Note: the PDK is modified. The flow below ran on ASAP7 with modified .lib files, in which the cells' delays, pin capacitances and power were randomly rescaled. The results are therefore not those of the original ASAP7. The other PDK files (.lef, .gds, wire RC) are unchanged.

File: config.mk
export PLATFORM = asap7
export DESIGN_NAME = div_issue
export DESIGN_NICKNAME = d
export VERILOG_FILES = /design/src/rtl/div_issue_pkg.sv /design/src/rtl/div_wdog.sv /design/src/rtl/div_issue.sv
export SDC_FILE = /design/constraint.sdc
export NUM_CORES = 1
export LEC_CHECK = 0
export BUFFER_PORTS_ARGS = -buffer_cell BUFx4_ASAP7_75t_R
export CORE_MARGIN = 1
export CORE_UTILIZATION = 40
export CORNER = TC
export CTS_CLUSTER_DIAMETER = 5
export DETAILED_ROUTE_END_ITERATION = 8
export GPL_TIMING_DRIVEN = 0
export PLACE_DENSITY = 0.76
export SYNTH_ARGS = -nofsm -noshare
export SYNTH_HDL_FRONTEND = slang
export SYNTH_HIERARCHICAL = 1
export SYNTH_MINIMUM_KEEP_SIZE = 0
export SYNTH_SLANG_ARGS = --single-unit
export TC_NLDM_LIB_FILES = /design/modified/asap7sc7p5t_AO_RVT_TT_nldm_211120.lib /design/modified/asap7sc7p5t_INVBUF_RVT_TT_nldm_220122.lib /design/modified/asap7sc7p5t_OA_RVT_TT_nldm_211120.lib /design/modified/asap7sc7p5t_SIMPLE_RVT_TT_nldm_211120.lib /design/modified/asap7sc7p5t_SEQ_RVT_TT_nldm_220123.lib
File: constraint.sdc
# times in ps, capacitances in fF
create_clock -name clk -period 300 [get_ports clk]
set_input_delay 90 -clock clk [delete_from_list [all_inputs] [get_ports clk]]
set_output_delay 90 -clock clk [all_outputs]
set_load 0.5 [all_outputs]
File: src/rtl/div_issue_pkg.sv
// Shared defines for the M-extension divide path: operand widths, funct3 op
// encodings, issue-FSM state encoding and the default divider watchdog limit.
package div_issue_pkg;

  localparam int DIV_W       = 32;
  localparam int REG_AW      = 5;
  localparam int DIV_TIMEOUT = 64;

  localparam logic [2:0] OP_DIV  = 3'b100;
  localparam logic [2:0] OP_DIVU = 3'b101;
  localparam logic [2:0] OP_REM  = 3'b110;
  localparam logic [2:0] OP_REMU = 3'b111;

  typedef enum logic [1:0] {
    IDLE = 2'b00,
    WAIT = 2'b01,
    WB   = 2'b10
  } div_state_e;

  typedef struct packed {
    logic [2:0]        op;
    logic [DIV_W-1:0]  dividend;
    logic [DIV_W-1:0]  divisor;
    logic [REG_AW-1:0] rd;
  } div_req_t;

  // funct3[2] separates the divide group from the multiply group
  function automatic logic is_div_op(input logic [2:0] op);
    return op[2];
  endfunction

endpackage

File: src/rtl/div_wdog.sv
// Watchdog counter for the divide wait phase; tc flags the last permitted cycle.
module div_wdog
  import div_issue_pkg::*;
#(
  parameter int TIMEOUT = DIV_TIMEOUT
) (
  input  logic clk,
  input  logic rst,
  input  logic clr,
  input  logic en,
  output logic tc
);

  localparam int CW = (TIMEOUT > 1) ? $clog2(TIMEOUT) : 1;
  localparam logic [CW-1:0] TC_VAL = CW'(TIMEOUT - 1);

  logic [CW-1:0] r_cnt;

  // saturate at the terminal value so an idle-held enable can never wrap
  always_ff @(posedge clk) begin
    if (rst)              r_cnt <= '0;
    else if (clr)         r_cnt <= '0;
    else if (en && !tc)   r_cnt <= r_cnt + 1'b1;
  end

  assign tc = (r_cnt == TC_VAL);

endmodule

File: src/rtl/div_issue.sv
// Issue/write-back sequencer between the execute stage and the iterative
// divider: latches operands, stalls the pipe, writes back one result.
module div_issue
  import div_issue_pkg::*;
#(
  parameter int TIMEOUT = DIV_TIMEOUT
) (
  input  logic              clk,
  input  logic              rst,
  input  logic              req_i,
  input  logic [2:0]        op_i,
  input  logic [DIV_W-1:0]  rs1_data_i,
  input  logic [DIV_W-1:0]  rs2_data_i,
  input  logic [REG_AW-1:0] rd_i,
  input  logic              flush_i,
  output logic              div_start_o,
  output logic [2:0]        div_op_o,
  output logic [DIV_W-1:0]  div_dividend_o,
  output logic [DIV_W-1:0]  div_divisor_o,
  output logic [REG_AW-1:0] div_reg_waddr_o,
  input  logic [DIV_W-1:0]  div_result_i,
  input  logic              div_ready_i,
  input  logic              div_busy_i,
  output logic              hold_o,
  output logic              reg_we_o,
  output logic [REG_AW-1:0] reg_waddr_o,
  output logic [DIV_W-1:0]  reg_wdata_o,
  output logic              err_o
);

  div_state_e        r_state, w_next;
  div_req_t          r_req;
  logic [REG_AW-1:0] r_waddr;
  logic [DIV_W-1:0]  r_wdata;
  logic              r_err;

  logic w_accept, w_in_wait, w_tc, w_wb_load, w_err;

  // busy gating guarantees the divider sees start low between operations
  assign w_accept  = (r_state == IDLE) && req_i && is_div_op(op_i) &&
                     !flush_i && !div_busy_i && !rst;
  assign w_in_wait = (r_state == WAIT);

  div_wdog #(.TIMEOUT(TIMEOUT)) u_wdog (
    .clk (clk),
    .rst (rst),
    .clr (w_accept),
    .en  (w_in_wait),
    .tc  (w_tc)
  );

  always_comb begin
    w_next    = r_state;
    w_wb_load = 1'b0;
    w_err     = 1'b0;
    case (r_state)
      IDLE: if (w_accept) w_next = WAIT;
      WAIT: begin
        if (flush_i) begin
          w_next = IDLE;
        end else if (div_ready_i) begin
          w_next    = WB;
          w_wb_load = 1'b1;
        end else if (w_tc) begin
          w_next = IDLE;
          w_err  = 1'b1;
        end
      end
      WB:      w_next = IDLE;
      default: w_next = IDLE;
    endcase
  end

  always_ff @(posedge clk) begin
    if (rst) begin
      r_state <= IDLE;
      r_req   <= '0;
      r_waddr <= '0;
      r_wdata <= '0;
      r_err   <= 1'b0;
    end else begin
      r_state <= w_next;
      r_err   <= w_err;
      if (w_accept)
        r_req <= '{op: op_i, dividend: rs1_data_i, divisor: rs2_data_i, rd: rd_i};
      if (w_wb_load) begin
        r_wdata <= div_result_i;
        r_waddr <= r_req.rd;
      end
    end
  end

  // start drops in the ready cycle so the divider does not relaunch
  assign div_start_o     = w_in_wait && !div_ready_i && !flush_i;
  assign div_op_o        = r_req.op;
  assign div_dividend_o  = r_req.dividend;
  assign div_divisor_o   = r_req.divisor;
  assign div_reg_waddr_o = r_req.rd;

  assign hold_o      = w_accept || w_in_wait;
  assign reg_we_o    = (r_state == WB) && (r_waddr != '0);
  assign reg_waddr_o = r_waddr;
  assign reg_wdata_o = r_wdata;
  assign err_o       = r_err;

endmodule

File: asap7_excerpts/config.mk
# Excerpt of asap7/config.mk
# A value set with ?= is a default, which the design's own settings replace.
export DONT_USE_CELLS          = *x1p*_ASAP7* *xp*_ASAP7*
export DONT_USE_CELLS          += SDF* ICG*
export MIN_ROUTING_LAYER       ?= M2
export MIN_CLK_ROUTING_LAYER   ?= M4
export MAX_ROUTING_LAYER       ?= M7
File: asap7_excerpts/tech.lef
# Excerpt of asap7/lef/asap7_tech_1x_201209.lef
LAYER M1
  TYPE ROUTING ;
  DIRECTION VERTICAL ;
  PITCH 0.036 ;
  WIDTH 0.018 ;
END M1
LAYER M2
  TYPE ROUTING ;
  DIRECTION HORIZONTAL ;
  WIDTH 0.018 ;
  PITCH 0.045 0.036 ;
END M2
LAYER M3
  TYPE ROUTING ;
  DIRECTION VERTICAL ;
  PITCH 0.036 ;
  WIDTH 0.018 ;
END M3
LAYER M4
  TYPE ROUTING ;
  DIRECTION HORIZONTAL ;
  PITCH 0.048 ;
  WIDTH 0.024 ;
END M4
LAYER M5
  TYPE ROUTING ;
  DIRECTION VERTICAL ;
  PITCH 0.048 ;
  WIDTH 0.024 ;
END M5
LAYER M6
  TYPE ROUTING ;
  DIRECTION HORIZONTAL ;
  PITCH 0.064 ;
  WIDTH 0.032 ;
END M6
LAYER M7
  TYPE ROUTING ;
  DIRECTION VERTICAL ;
  PITCH 0.064 ;
  WIDTH 0.032 ;
  TYPE ROUTING ;
  DIRECTION VERTICAL ;
END M7
# Excerpt of asap7/lef/asap7sc7p5t_28_R_1x_220121a.lef
SITE asap7sc7p5t
  CLASS CORE ;
  SIZE 0.054 BY 0.270 ;
END asap7sc7p5t
File: asap7_excerpts/setRC.tcl
# Excerpt of asap7/setRC.tcl
# Resistance in kohm and capacitance in fF, per um of wire. Final timing uses extracted values instead.
set_layer_rc -layer M2 -resistance 4.62311E-02 -capacitance 1.84542E-01
set_layer_rc -layer M3 -resistance 3.63251E-02 -capacitance 1.53955E-01
set_layer_rc -layer M4 -resistance 2.03083E-02 -capacitance 1.89434E-01
set_layer_rc -layer M5 -resistance 1.93005E-02 -capacitance 1.71593E-01
set_layer_rc -layer M6 -resistance 1.18619E-02 -capacitance 1.76146E-01
set_layer_rc -layer M7 -resistance 1.25311E-02 -capacitance 1.47030E-01
set_wire_rc -signal -resistance 3.23151E-02 -capacitance 1.73323E-01
set_wire_rc -clock -resistance 5.13971E-02 -capacitance 1.44549E-01
File: asap7_excerpts/modified/cells.lib
/* Modified .lib (not the original ASAP7 values) */
/* Excerpt of the modified library that the flow read. Cells: for some kinds of gate, the type with
   the most instances after synthesis of the first run. It also covers part of the worst setup path
   after layout of the first run. Some of that path's arcs have their delay table, with only the
   index points near the path's slews and loads. Further tables are examples, with their first few
   index points only. Units and nominal conditions, the same in each file, are given once. Other
   cells, attributes and tables are omitted. */
/* /design/modified/asap7sc7p5t_AO_RVT_TT_nldm_211120.lib (modified) */
library (asap7sc7p5t_AO_RVT_TT_nldm_211120) {
  delay_model : table_lookup;
  capacitive_load_unit (1,ff);
  leakage_power_unit : "1pW";
  time_unit : "1ps";
  voltage_unit : "1V";
  nom_voltage : 0.7;
  lu_table_template (delay_template_7x7_x1) {
    variable_1 : input_net_transition;
    variable_2 : total_output_net_capacitance;
  }
  power_lut_template (power_template_7x7_x1) {
    variable_1 : input_transition_time;
    variable_2 : total_output_net_capacitance;
  }
  cell (AO21x2_ASAP7_75t_R) {
    area : 0.10206;
    leakage_power () {
      value : 209.371;
    }
    pin (Y) {
      direction : output;
      function : "(A1 * A2) + (B)";
      max_capacitance : 92.16;
      timing () {
        related_pin : "A1";
        timing_sense : positive_unate;
        timing_type : combinational;
        cell_rise (delay_template_7x7_x1) {
          index_1 ("5, 10");
          index_2 ("1.44, 2.88, 5.76");
          values ( \
            "29.4121, 34.7188, 43.9322", \
            "31.0736, 36.3711, 45.5855" \
          );
        }
      }
      internal_power () {
        related_pin : "B";
        when : "(!A1 * !A2)";
        rise_power (power_template_7x7_x1) {
          index_1 ("5, 10");
          index_2 ("1.44, 2.88");
          values ( \
            "0.201106, 0.211118", \
            "0.196818, 0.20636" \
          );
        }
      }
    }
    pin (A1) {
      direction : input;
      capacitance : 0.756621;
    }
    pin (A2) {
      direction : input;
      capacitance : 0.777648;
    }
    pin (B) {
      direction : input;
      capacitance : 0.778527;
    }
  }
}
/* /design/modified/asap7sc7p5t_INVBUF_RVT_TT_nldm_220122.lib (modified) */
library (asap7sc7p5t_INVBUF_RVT_TT_nldm_211120) {
  lu_table_template (delay_template_7x7_x1) {
    variable_1 : input_net_transition;
    variable_2 : total_output_net_capacitance;
  }
  cell (BUFx2_ASAP7_75t_R) {
    area : 0.0729;
    leakage_power () {
      value : 166.44;
    }
    pin (Y) {
      direction : output;
      function : "A";
      max_capacitance : 92.16;
    }
    pin (A) {
      direction : input;
      capacitance : 0.571679;
    }
  }
  cell (BUFx6f_ASAP7_75t_R) {
    area : 0.1458;
    pin (Y) {
      direction : output;
      function : "A";
      max_capacitance : 184.32;
      timing () {
        related_pin : "A";
        timing_sense : positive_unate;
        timing_type : combinational;
        cell_rise (delay_template_7x7_x1) {
          index_1 ("10, 20, 40");
          index_2 ("2.88, 5.76");
          values ( \
            "18.3903, 21.0968", \
            "22.0926, 24.7881", \
            "27.6755, 30.4536" \
          );
        }
      }
    }
    pin (A) {
      direction : input;
      capacitance : 1.28707;
    }
  }
  cell (INVx1_ASAP7_75t_R) {
    area : 0.04374;
    leakage_power () {
      value : 105.387;
    }
    pin (Y) {
      direction : output;
      function : "!A";
      max_capacitance : 46.08;
    }
    pin (A) {
      direction : input;
      capacitance : 0.619928;
    }
  }
  cell (INVx5_ASAP7_75t_R) {
    area : 0.10206;
    pin (Y) {
      direction : output;
      function : "!A";
      max_capacitance : 184.32;
      timing () {
        related_pin : "A";
        timing_sense : negative_unate;
        timing_type : combinational;
        cell_rise (delay_template_7x7_x1) {
          index_1 ("40, 80");
          index_2 ("2.88, 5.76");
          values ( \
            "14.9717, 19.8877", \
            "20.1165, 26.992" \
          );
        }
      }
    }
    pin (A) {
      direction : input;
      capacitance : 2.90749;
    }
  }
}
/* /design/modified/asap7sc7p5t_OA_RVT_TT_nldm_211120.lib (modified) */
library (asap7sc7p5t_OA_RVT_TT_nldm_211120) {
  lu_table_template (delay_template_7x7_x1) {
    variable_1 : input_net_transition;
    variable_2 : total_output_net_capacitance;
  }
  cell (OA211x2_ASAP7_75t_R) {
    area : 0.11664;
    leakage_power () {
      value : 253.514;
    }
    pin (Y) {
      direction : output;
      function : "(A1 * B * C) + (A2 * B * C)";
      max_capacitance : 92.16;
      timing () {
        related_pin : "A1";
        timing_sense : positive_unate;
        timing_type : combinational;
        cell_rise (delay_template_7x7_x1) {
          index_1 ("5, 10");
          index_2 ("1.44, 2.88");
          values ( \
            "27.8726, 32.3084", \
            "29.3655, 33.8069" \
          );
        }
      }
    }
    pin (A1) {
      direction : input;
      capacitance : 0.595472;
    }
    pin (A2) {
      direction : input;
      capacitance : 0.630628;
    }
    pin (B) {
      direction : input;
      capacitance : 0.480451;
    }
    pin (C) {
      direction : input;
      capacitance : 0.493434;
    }
  }
}
/* /design/modified/asap7sc7p5t_SIMPLE_RVT_TT_nldm_211120.lib (modified) */
library (asap7sc7p5t_SIMPLE_RVT_TT_nldm_211120) {
  lu_table_template (delay_template_7x7_x1) {
    variable_1 : input_net_transition;
    variable_2 : total_output_net_capacitance;
  }
  power_lut_template (power_template_7x7_x1) {
    variable_1 : input_transition_time;
    variable_2 : total_output_net_capacitance;
  }
  cell (AND5x1_ASAP7_75t_R) {
    area : 0.11664;
    leakage_power () {
      value : 116.808;
    }
    pin (Y) {
      direction : output;
      function : "(A * B * C * D * E)";
      max_capacitance : 368.64;
      timing () {
        related_pin : "A";
        timing_sense : positive_unate;
        timing_type : combinational;
        cell_rise (delay_template_7x7_x1) {
          index_1 ("5, 10, 20");
          index_2 ("5.76, 11.52, 23.04");
          values ( \
            "75.9883, 108.463, 171.486", \
            "77.52, 109.975, 173.053", \
            "80.7046, 113.206, 176.238" \
          );
        }
      }
      internal_power () {
        related_pin : "E";
        rise_power (power_template_7x7_x1) {
          index_1 ("5, 10");
          index_2 ("5.76, 11.52");
          values ( \
            "0.106388, 0.108957", \
            "0.104792, 0.107379" \
          );
        }
      }
    }
    pin (A) {
      direction : input;
      capacitance : 0.49999;
    }
    pin (B) {
      direction : input;
      capacitance : 0.453632;
    }
    pin (C) {
      direction : input;
      capacitance : 0.452732;
    }
    pin (D) {
      direction : input;
      capacitance : 0.454128;
    }
    pin (E) {
      direction : input;
      capacitance : 0.489873;
    }
  }
  cell (NAND2x1_ASAP7_75t_R) {
    area : 0.08748;
    leakage_power () {
      value : 104.008;
    }
    pin (Y) {
      direction : output;
      function : "(!A) + (!B)";
      max_capacitance : 46.08;
    }
    pin (A) {
      direction : input;
      capacitance : 0.891165;
    }
    pin (B) {
      direction : input;
      capacitance : 0.891298;
    }
  }
  cell (NAND3x1_ASAP7_75t_R) {
    area : 0.16038;
    pin (Y) {
      direction : output;
      function : "(!A) + (!B) + (!C)";
      max_capacitance : 46.08;
      timing () {
        related_pin : "A";
        timing_sense : negative_unate;
        timing_type : combinational;
        cell_fall (delay_template_7x7_x1) {
          index_1 ("5, 10, 20");
          index_2 ("0.72, 1.44");
          values ( \
            "7.35668, 9.55966", \
            "8.93673, 11.1113", \
            "11.0754, 13.952" \
          );
        }
      }
    }
    pin (A) {
      direction : input;
      capacitance : 1.16422;
    }
    pin (B) {
      direction : input;
      capacitance : 1.1343;
    }
    pin (C) {
      direction : input;
      capacitance : 1.0872;
    }
  }
  cell (NOR2x1_ASAP7_75t_R) {
    area : 0.08748;
    leakage_power () {
      value : 137.045;
    }
    pin (Y) {
      direction : output;
      function : "(!A * !B)";
      max_capacitance : 46.08;
      timing () {
        related_pin : "A";
        timing_sense : negative_unate;
        timing_type : combinational;
        cell_rise (delay_template_7x7_x1) {
          index_1 ("5, 10, 20");
          index_2 ("0.72, 1.44, 2.88");
          values ( \
            "10.7305, 13.9744, 20.3647", \
            "12.469, 15.7384, 22.162", \
            "15.2291, 18.8672, 25.3252" \
          );
        }
      }
    }
    pin (A) {
      direction : input;
      capacitance : 0.921251;
    }
    pin (B) {
      direction : input;
      capacitance : 0.935806;
    }
  }
  cell (OR2x2_ASAP7_75t_R) {
    area : 0.08748;
    pin (Y) {
      direction : output;
      function : "(A) + (B)";
      max_capacitance : 92.16;
      timing () {
        related_pin : "A";
        timing_sense : positive_unate;
        timing_type : combinational;
        cell_rise (delay_template_7x7_x1) {
          index_1 ("10, 20");
          index_2 ("1.44, 2.88");
          values ( \
            "21.7005, 25.3301", \
            "25.3062, 28.8889" \
          );
        }
      }
    }
    pin (A) {
      direction : input;
      capacitance : 0.547254;
    }
    pin (B) {
      direction : input;
      capacitance : 0.562425;
    }
  }
  cell (OR5x1_ASAP7_75t_R) {
    area : 0.11664;
    leakage_power () {
      value : 99.8687;
    }
    pin (Y) {
      direction : output;
      function : "(A) + (B) + (C) + (D) + (E)";
      max_capacitance : 46.08;
      timing () {
        related_pin : "A";
        timing_sense : positive_unate;
        timing_type : combinational;
        cell_fall (delay_template_7x7_x1) {
          index_1 ("10, 20");
          index_2 ("1.44, 2.88, 5.76");
          values ( \
            "44.6598, 52.3657, 64.9496", \
            "46.862, 54.5574, 67.1394" \
          );
        }
      }
    }
    pin (A) {
      direction : input;
      capacitance : 0.557994;
    }
    pin (B) {
      direction : input;
      capacitance : 0.50724;
    }
    pin (C) {
      direction : input;
      capacitance : 0.505446;
    }
    pin (D) {
      direction : input;
      capacitance : 0.506127;
    }
    pin (E) {
      direction : input;
      capacitance : 0.54642;
    }
  }
}
/* /design/modified/asap7sc7p5t_SEQ_RVT_TT_nldm_220123.lib (modified) */
library (asap7sc7p5t_SEQ_RVT_TT_nldm_220123) {
  lu_table_template (delay_template_7x7) {
    variable_1 : input_net_transition;
    variable_2 : total_output_net_capacitance;
  }
  power_lut_template (passive_power_template_7x1) {
    variable_1 : input_transition_time;
  }
  cell (DFFHQNx1_ASAP7_75t_R) {
    area : 0.2916;
    leakage_power () {
      value : 397.445;
    }
    pin (QN) {
      direction : output;
      function : "IQN";
      max_capacitance : 46.08;
      timing () {
        related_pin : "CLK";
        timing_sense : non_unate;
        timing_type : rising_edge;
        cell_rise (delay_template_7x7) {
          index_1 ("5, 10, 20, 40");
          index_2 ("0.72, 1.44, 2.88");
          values ( \
            "54.8562, 60.5574, 69.843", \
            "56.8752, 62.5829, 71.8705", \
            "60.6874, 66.3968, 75.6833", \
            "67.0064, 72.7183, 82.0115" \
          );
        }
      }
    }
    pin (CLK) {
      direction : input;
      capacitance : 0.50322;
      internal_power () {
        when : "(!D * !QN)";
        fall_power (passive_power_template_7x1) {
          index_1 ("5, 10");
          values ( \
            "0.711558, 0.707302" \
          );
        }
      }
    }
    pin (D) {
      direction : input;
      capacitance : 0.592351;
    }
    ff (IQN,IQNN) {
      clocked_on : "CLK";
      next_state : "!D";
    }
  }
}
The following results are with the modified .lib, not the original.
# --- The excerpt's cells in the synthesized netlist of the first run ---
synth_cell_usage:
  columns: ["cell_type", "n", "area_um2"]
  rows:
  - ["INVx1", 123, 5.380]
  - ["DFFHQNx1", 118, 34.409]
  - ["NOR2x1", 75, 6.561]
  - ["AND5x1", 71, 8.281]
  - ["AO21x2", 70, 7.144]
  - ["BUFx2", 49, 3.572]
  - ["OA211x2", 41, 4.782]
  - ["OR5x1", 40, 4.666]
  - ["BUFx6f", 8, 1.166]
  - ["NAND2x1", 2, 0.175]
  - ["OR2x2", 2, 0.175]
  - ["NAND3x1", 1, 0.160]
  - ["types not in the excerpt (15)", 35, 3.543]
  - ["total", 635, 80.015]

# --- Slew, load and delay along the final worst setup path of the first run ---
# Extracted parasitics: loads include the wires, and delays are computed at the effective capacitance, not at the whole load.
layout_launch:
  path_kind: "register to output"
  launch_clock_arrival_ps: 94.5
layout_arcs:
  columns: ["cell_type", "arc", "edge_in_out", "wire_delay_in_ps", "in_slew_ps", "fanout", "load_cap_fF", "cell_delay_ps"]
  rows:
  - ["DFFHQNx1", "CLK->QN", "rise->rise", 0.0, 15.4, 2, 2.39, 70.7]
  - ["BUFx6f", "A->Y", "rise->rise", 0.3, 39.1, 2, 2.70, 27.2]
  - ["NAND3x1", "A->Y", "rise->fall", 0.4, 10.5, 1, 0.69, 8.9]
  - ["OR5x1", "A->Y", "fall->fall", 0.1, 13.3, 2, 3.88, 57.2]
  - ["INVx5", "A->Y", "fall->rise", 0.4, 42.1, 2, 1.50, 12.8]
  - ["OR2x2", "A->Y", "rise->rise", 0.1, 14.0, 1, 1.42, 23.1]
  - ["BUFx6f", "A->Y", "rise->rise", 0.1, 12.5, 1, 1.08, 17.6]
layout_capture:
  t_arrival_ps: 313.5
  required_time_ps: 210.0
  path_slack_ps: -103.5

The following results are with the modified .lib, not the original.
==> impl_metrics.csv, run 1 <==
group,metric,value,unit
synth,syn_area,80.02,um2
synth,ys_ff_latch,118,
detailed_routing,drt_wl_total,2166,um
synth,ys_warn_count,33,
power,power,1.449,mW
finish,fill_cells,1005,
finish,seq_area,34.42,um2
place,globalplace.congestion,0.5585,
clock_tree,clockRootBuffer,"BUFx4",
global_route,grt_max_degree,17,
synth,yosysTopAreaCell,"DFFHQNx1",
timing,fin_skew,5.903,ps
die,coreArea,197.9,um2
finish,utilization,60.99,%
detailed_routing,final_antenna_net_count,0,
global_route,grt_pass1_wl,3192,um
finish,layout-drive-gt1-share,55.56,%
finish,fin_cells,1058,
die,dieArea,260.6,um2
detailed_routing,vias_per_cell,6.671,
status,violations,"negative setup slack",
power,power_frac_clock,47.8,%
synth,syn-num-nets,745,
timing,rsz0062_at_grt,"yes",
detailed_routing,wire_per_inst,2.047,um
clock_tree,clock_latency,96,ps
timing,period_share,134.5,%
synth,synth_cells,635,
die,die_width,16.14,um
timing,setup_violations,73,
detailed_routing,via_count,7058,
place,dp_hpwl,1548,um
timing,clock.fmax,2.478,GHz
timing,maxSlewViolCount,0,
global_route,grt.busiest_layer,"M2",
timing,finalWorstSetupSlack,-103.5,ps
global_route,use_m3,17.15,%
timing,timing.hold.ws,20.29,ps
clock_tree,clock-sinks,118,
finish,multi_input_area,36.60,um2
detailed_routing,drt_first_pass_iters,3,
power,leakage,196.4,nW
synth,synth.distinct_cells,27,
detailed_routing,wl_m4,331,um
finish,nets,1052,
synth,ys.flop_type,"DFFHQNx1",
power,net-switching-power,264.4,uW
status,status,"finished, violations left",
timing,hold_violations,0,
synth,postSynthAreaPerCell,0.1260,um2
die,pin_count,223,
power,ir_worst_vdd,0.005191,V
worst_hold_path,hold_class,"in -> reg",
global_route,grt_usage,9.471,%
detailed_routing,drc,0,
clock_tree,cts.htree.levels,4,
flow_run,cap_violations,0,
clock_tree,cts_max_path_buffers,2,
global_route,grtUsagem4,6.646,%
global_route,m2_usage,20.16,%
critical_path,crit_fanout,2,
critical_path,worstSetupPathType,"reg -> out",
power,internal_power,1.184,mW
detailed_routing,drt-m2-wl,788,um
detailed_routing,dr_wl_m3,961,um
detailed_routing,drt-initial-drc-count,136,
finish,area.growth.synth_to_final,50.82,%
power,swShare,18.25,%
place,dp.cells,961,
timing,finalCriticalPeriod,403.5,ps
synth,ys_seq_area_share,43.00,%
die,core.rowCount,52,
clock_tree,cts_buffers,17,
power,power_density,12000,nW/um2
critical_path,critPathArrivalTime,313,ps
die,dieHeight,16.14,um
place,place_ws,-72.66,ps
finish,diodes,0,
clock_tree,clk_pin_slew,17,ps
synth,synth_top_area_share,43.00,%
power,p_seq_share,41.2,%
critical_path,endpoint_kind,"output port",
critical_path,cp.required,210,ps
clock_tree,postCtsHoldBufs,0,
timing,relSlewSlack,69.67,%
critical_path,start_kind,"flip-flop",
power,p_comb_share,11.0,%
synth,async_flop_share,0,%
die,start_util,40.44,%
synth,ys_top_cells_by_area,"DFFHQNx1 (43%), AND5x1 (10%), AO21x2 (8.9%)",
global_route,overflow,0,
clock_tree,cts_tree,"done",
place,port_buffers,222,
timing,worst_slew_pin_slew,97.05,ps
global_route,grt_pass1_vias,6542,
==> state kept, by name, summed over array words and instances (netlist names) <==
| name | cells |
|---|---|
| div_dividend_o | 32 |
| div_divisor_o | 32 |
| reg_wdata_o | 32 |
| u_wdog/r_cnt | 6 |
| div_reg_waddr_o | 5 |
| reg_waddr_o | 5 |
| div_op_o | 3 |
| r_state | 2 |
| err_o | 1 |
==> power by group through the flow <==
stage	Combinational (mW)	Clock, mW	Sequential, mW
finish	0.159	0.693	0.597
CTS	0.146	0.699	0.597
global placement	0.141	0	0.617
detailed placement	0.142	0	0.617
global route	0.164	0.714	0.596
floorplan	0.0627	0	0.616
==> routing by layer <==
layer  share of wire [%]  vias to the layer above
M1                     -                     2850
M2                    36                     3616
M3                    44                      484
M4                    15                      108
M5                   3.9                        0
M6                     0                        0
M7                     0                        -
==> layout by cell type, fill, tap and decap left out, drive strengths merged, types with 3 or more instances in the layout <==
cell      n
OA211    41
NOR2     75
OR4       3
AO21     73
AND5     71
OR5      40
DFFHQN  118
AND4      4
AND3      3
INV     128
BUF     384
==> through the flow <==
step           setup TNS (ps)  cell area [um2]
3_3_place_gp            -3246            105.8
5_1_grt                 -1799            120.7
6_report                -1331            120.7
3_5_place_dp            -3437            105.8
2_1_floorplan               0            80.07
4_1_cts                 -1372            113.9
==> synthesized netlist by cell type (2+ instances only) <==
master and n:
BUFx2 49, AND5x1 71, NOR2x1 75, BUFx6f 8, AO21x2 70, OR4x1 2
NAND2x1 2, OA21x2 2, INVx1 123, AND3x1 2, AO21x1 3, OR5x1 40
BUFx4f 2, OR2x2 2, OA211x2 41, BUFx3 10, OAI21x1 2, AND4x1 4
AND2x2 2, DFFHQNx1 118
==> worst max-delay path, cell delays in order, from the launching register on <==
cell and delay (ps):
DFFHQNx1 71, BUFx6f 27, NAND3x1 9, OR5x1 57, INVx5 13, OR2x2 23, BUFx6f 18
==> layout make-up <==
cell class                 count  area share (%)
sequential                   118           28.52
inverter                     124           4.664
tap                          104           2.513
buffer                        64           4.494
timing repair buffer         293           25.05
multi-input combinational    324           30.32
clock buffer                  27           4.168
clock inverter                 4          0.2658
==> logic make-up (layout without fill, tap and decap cells) <==
family / after synthesis / count (layout) / synth area share (%)
AOI/OAI and AO/OA: 120 / 120 / 16.14
buffers and inverters: 193 / 512 / 14.10
DFF: 118 / 118 / 43.00
and+or+nand+nor: 204 / 204 / 26.75
==> worst paths after layout <==
| check | start | end | slack [ps] | cells after the start |
|---|---|---|---|---|
| worst max-delay path | r_state[1] | hold_o | -103 | 6 |
| worst min register to register | reg_wdata_o[16] | reg_wdata_o[16] | 87 | 2 |
| worst min-delay path | rst | u_wdog/r_cnt[5] | 20 | 2 |
| worst max register to register | r_state[1] | div_dividend_o[24] | -20 | 6 |
==> repair_timing <==
item                                    CTS  global route
endpoints found under the setup margin   72           157
cloned                                    1             0
setup buffers                            19            51
pin swaps                                 3             6
resized for setup                        21            92
Power figures use the tool's default switching activity.
==> inputs of run 2 (changes only) <==
CORE_UTILIZATION = 25   (was 40)
PLACE_DENSITY = 0.56   (was 0.76)
The following results are with the modified .lib, not the original.
==> impl_metrics.csv, run 2 (synthesized netlist as in run 1, its figures left out) <==
group,metric,value,unit
power,ir_worst_vdd,0.004307,V
timing,fin_skew,6.486,ps
timing,worst_slew_pin_slew,99.61,ps
place,place_ws,-78.55,ps
timing,timing.hold.ws,19.64,ps
clock_tree,cts_tree,"done",
critical_path,critPathTopFamily,"simple AND/OR/NAND/NOR gates",
critical_path,critPathSlowestCell,"DFFHQNx2",
timing,finalWorstSetupSlack,-90.50,ps
worst_hold_path,hold_class,"in -> reg",
clock_tree,cts.htree.levels,4,
detailed_routing,vias_per_cell,6.509,
clock_tree,clk_pin_slew,17,ps
finish,fin_cells,1120,
place,globalplace.congestion,0.5440,
timing,setup_tns,-2138,ps
die,pin_count,223,
detailed_routing,drt_first_pass_iters,3,
finish,area.growth.synth_to_final,56.49,%
place,dpl_cell_area,106.5,um2
die,dieHeight,19.89,um
clock_tree,clockRootBuffer,"BUFx4",
timing,finalCriticalPeriod,390.5,ps
timing,maxSlewViolCount,0,
die,core.rowCount,65,
timing,rsz0062_at_grt,"yes",
finish,layout-drive-gt1-share,57.47,%
critical_path,start_kind,"flip-flop",
place,port_buffers,222,
critical_path,cpPeakStageDelay,76,ps
critical_path,cp_num_buf_inv,2,
detailed_routing,wire_per_inst,2.165,um
finish,final_area,125.2,um2
critical_path,worstReg2RegStart,"r_state[0]",
clock_tree,cts_max_path_buffers,2,
global_route,overflow,0,
global_route,grt_pass1_vias,6631,
die,coreArea,312.7,um2
finish,seq_area,34.44,um2
timing,setup_violations,75,
critical_path,crit_end,"hold_o",
timing,clock.fmax,2.561,GHz
critical_path,endpoint_kind,"output port",
place,dp.cells,987,
global_route,grt_pass1_wl,3526,um
detailed_routing,drt-initial-drc-count,128,
status,violations,"negative setup slack",
place,dp_hpwl,1753,um
finish,diodes,0,
die,start_util,25.59,%
power,power,1.450,mW
critical_path,crit_fanout,3,
die,dieArea,395.6,um2
critical_path,r2r-end,"div_dividend_o[25]",
critical_path,worstPathCellList,"NAND3x1, OR5x1, INVx5, OR2x2, BUFx6f",
clock_tree,cts_buffers,17,
critical_path,reg2reg_slack,-32,ps
critical_path,critPathArrivalTime,301,ps
finish,nets,1088,
critical_path,crit_path_start,"r_state[0]",
detailed_routing,via_count,7290,
critical_path,cp.required,210,ps
flow_run,cap_violations,0,
die,die_width,19.89,um
finish,multi_input_area,36.65,um2
status,status,"finished, violations left",
power,leakage,207.5,nW
power,power_density,11580,nW/um2
timing,hold_violations,0,
clock_tree,clock-sinks,118,
clock_tree,clock_latency,99,ps
global_route,grt_max_degree,20,
detailed_routing,final_antenna_net_count,0,
finish,utilization,40.04,%
timing,relSlewSlack,68.87,%
critical_path,crit_cells,5,
critical_path,r2r_cells,6,
detailed_routing,drt_wl_total,2425,um
detailed_routing,drc,0,
finish,final_cell_mix,"BUFx4 (116), DFFHQNx1 (116), INVx1 (114)",
global_route,grt_usage,7.258,%
timing,period_share,130.2,%
clock_tree,postCtsHoldBufs,0,
finish,fill_cells,1566,
critical_path,worstSetupPathType,"reg -> out",
run 2: cell count changes in the layout (fill, tap and decap cells not counted):
cell / delta
BUFx4f: +27
INVx5: -2
AND2x4: +1
INVx2: +1
INVx3: +4
DFFHQNx1: -1
INVx1: -2
BUFx4: -30
AND2x2: -1
BUFx3: +34
DFFHQNx2: +1
BUFx6f: +4
run 2: worst min-delay path by stage:
stage / startpoint / end / slack [ps] / depth (start not counted)
global placement: u_wdog/r_cnt[5] / u_wdog/r_cnt[5] / 84 / 1
CTS: rst / u_wdog/r_cnt[5] / 16 / 2
finish: rst / u_wdog/r_cnt[5] / 20 / 2
global route: rst / u_wdog/r_cnt[5] / 15 / 2
detailed placement: u_wdog/r_cnt[5] / u_wdog/r_cnt[5] / 84 / 1
floorplan: u_wdog/r_cnt[5] / u_wdog/r_cnt[5] / 80 / 1
run 2: where the power goes:
part	switching [mW]	internal (mW)	leakage, nW
clock	0.207	0.482	9.59
combinational	0.0591	0.105	153
sequential	0.00417	0.592	45.0
run 2: layout make-up:
cell class              count  share of cell area [%]
clock inverters             5                  0.2911
flip-flops and latches    118                   27.50
clock buffers              26                   3.924
repair buffers            328                   26.93
multi-input cells         324                   29.27
inverters                 124                   4.506
well taps                 130                   3.027
plain buffers              65                   4.541
run 2: worst reg2reg max path, delay by kind of cell (launching register included):
family                 cells  stage delay [ps]
buffers and inverters      3               90
flip-flops                 1               76
AO/OA/AOI/OAI              1               30
AND/OR/NAND/NOR            2              119
run 2: what timing repair did:
| item | in CTS | in global routing |
|---|---|---|
| gates cloned | 1 | 0 |
| pin swaps | 8 | 2 |
| resized for setup | 75 | 78 |
| setup buffers | 61 | 44 |
| setup endpoints to repair | 167 | 203 |
run 2: metal layers:
| metal | wire, um | vias up | global-route usage [%] | share of wire [%] |
|---|---|---|---|---|
| M7 | 0 | - | 0 | 0 |
| M6 | 0 | 0 | 0 | 0 |
| M5 | 113 | 0 | 2.383 | 4.7 |
| M4 | 348 | 113 | 4.555 | 14 |
| M3 | 1006 | 478 | 12.46 | 41 |
| M2 | 956 | 3777 | 16.50 | 39 |
| M1 | - | 2922 | - | - |
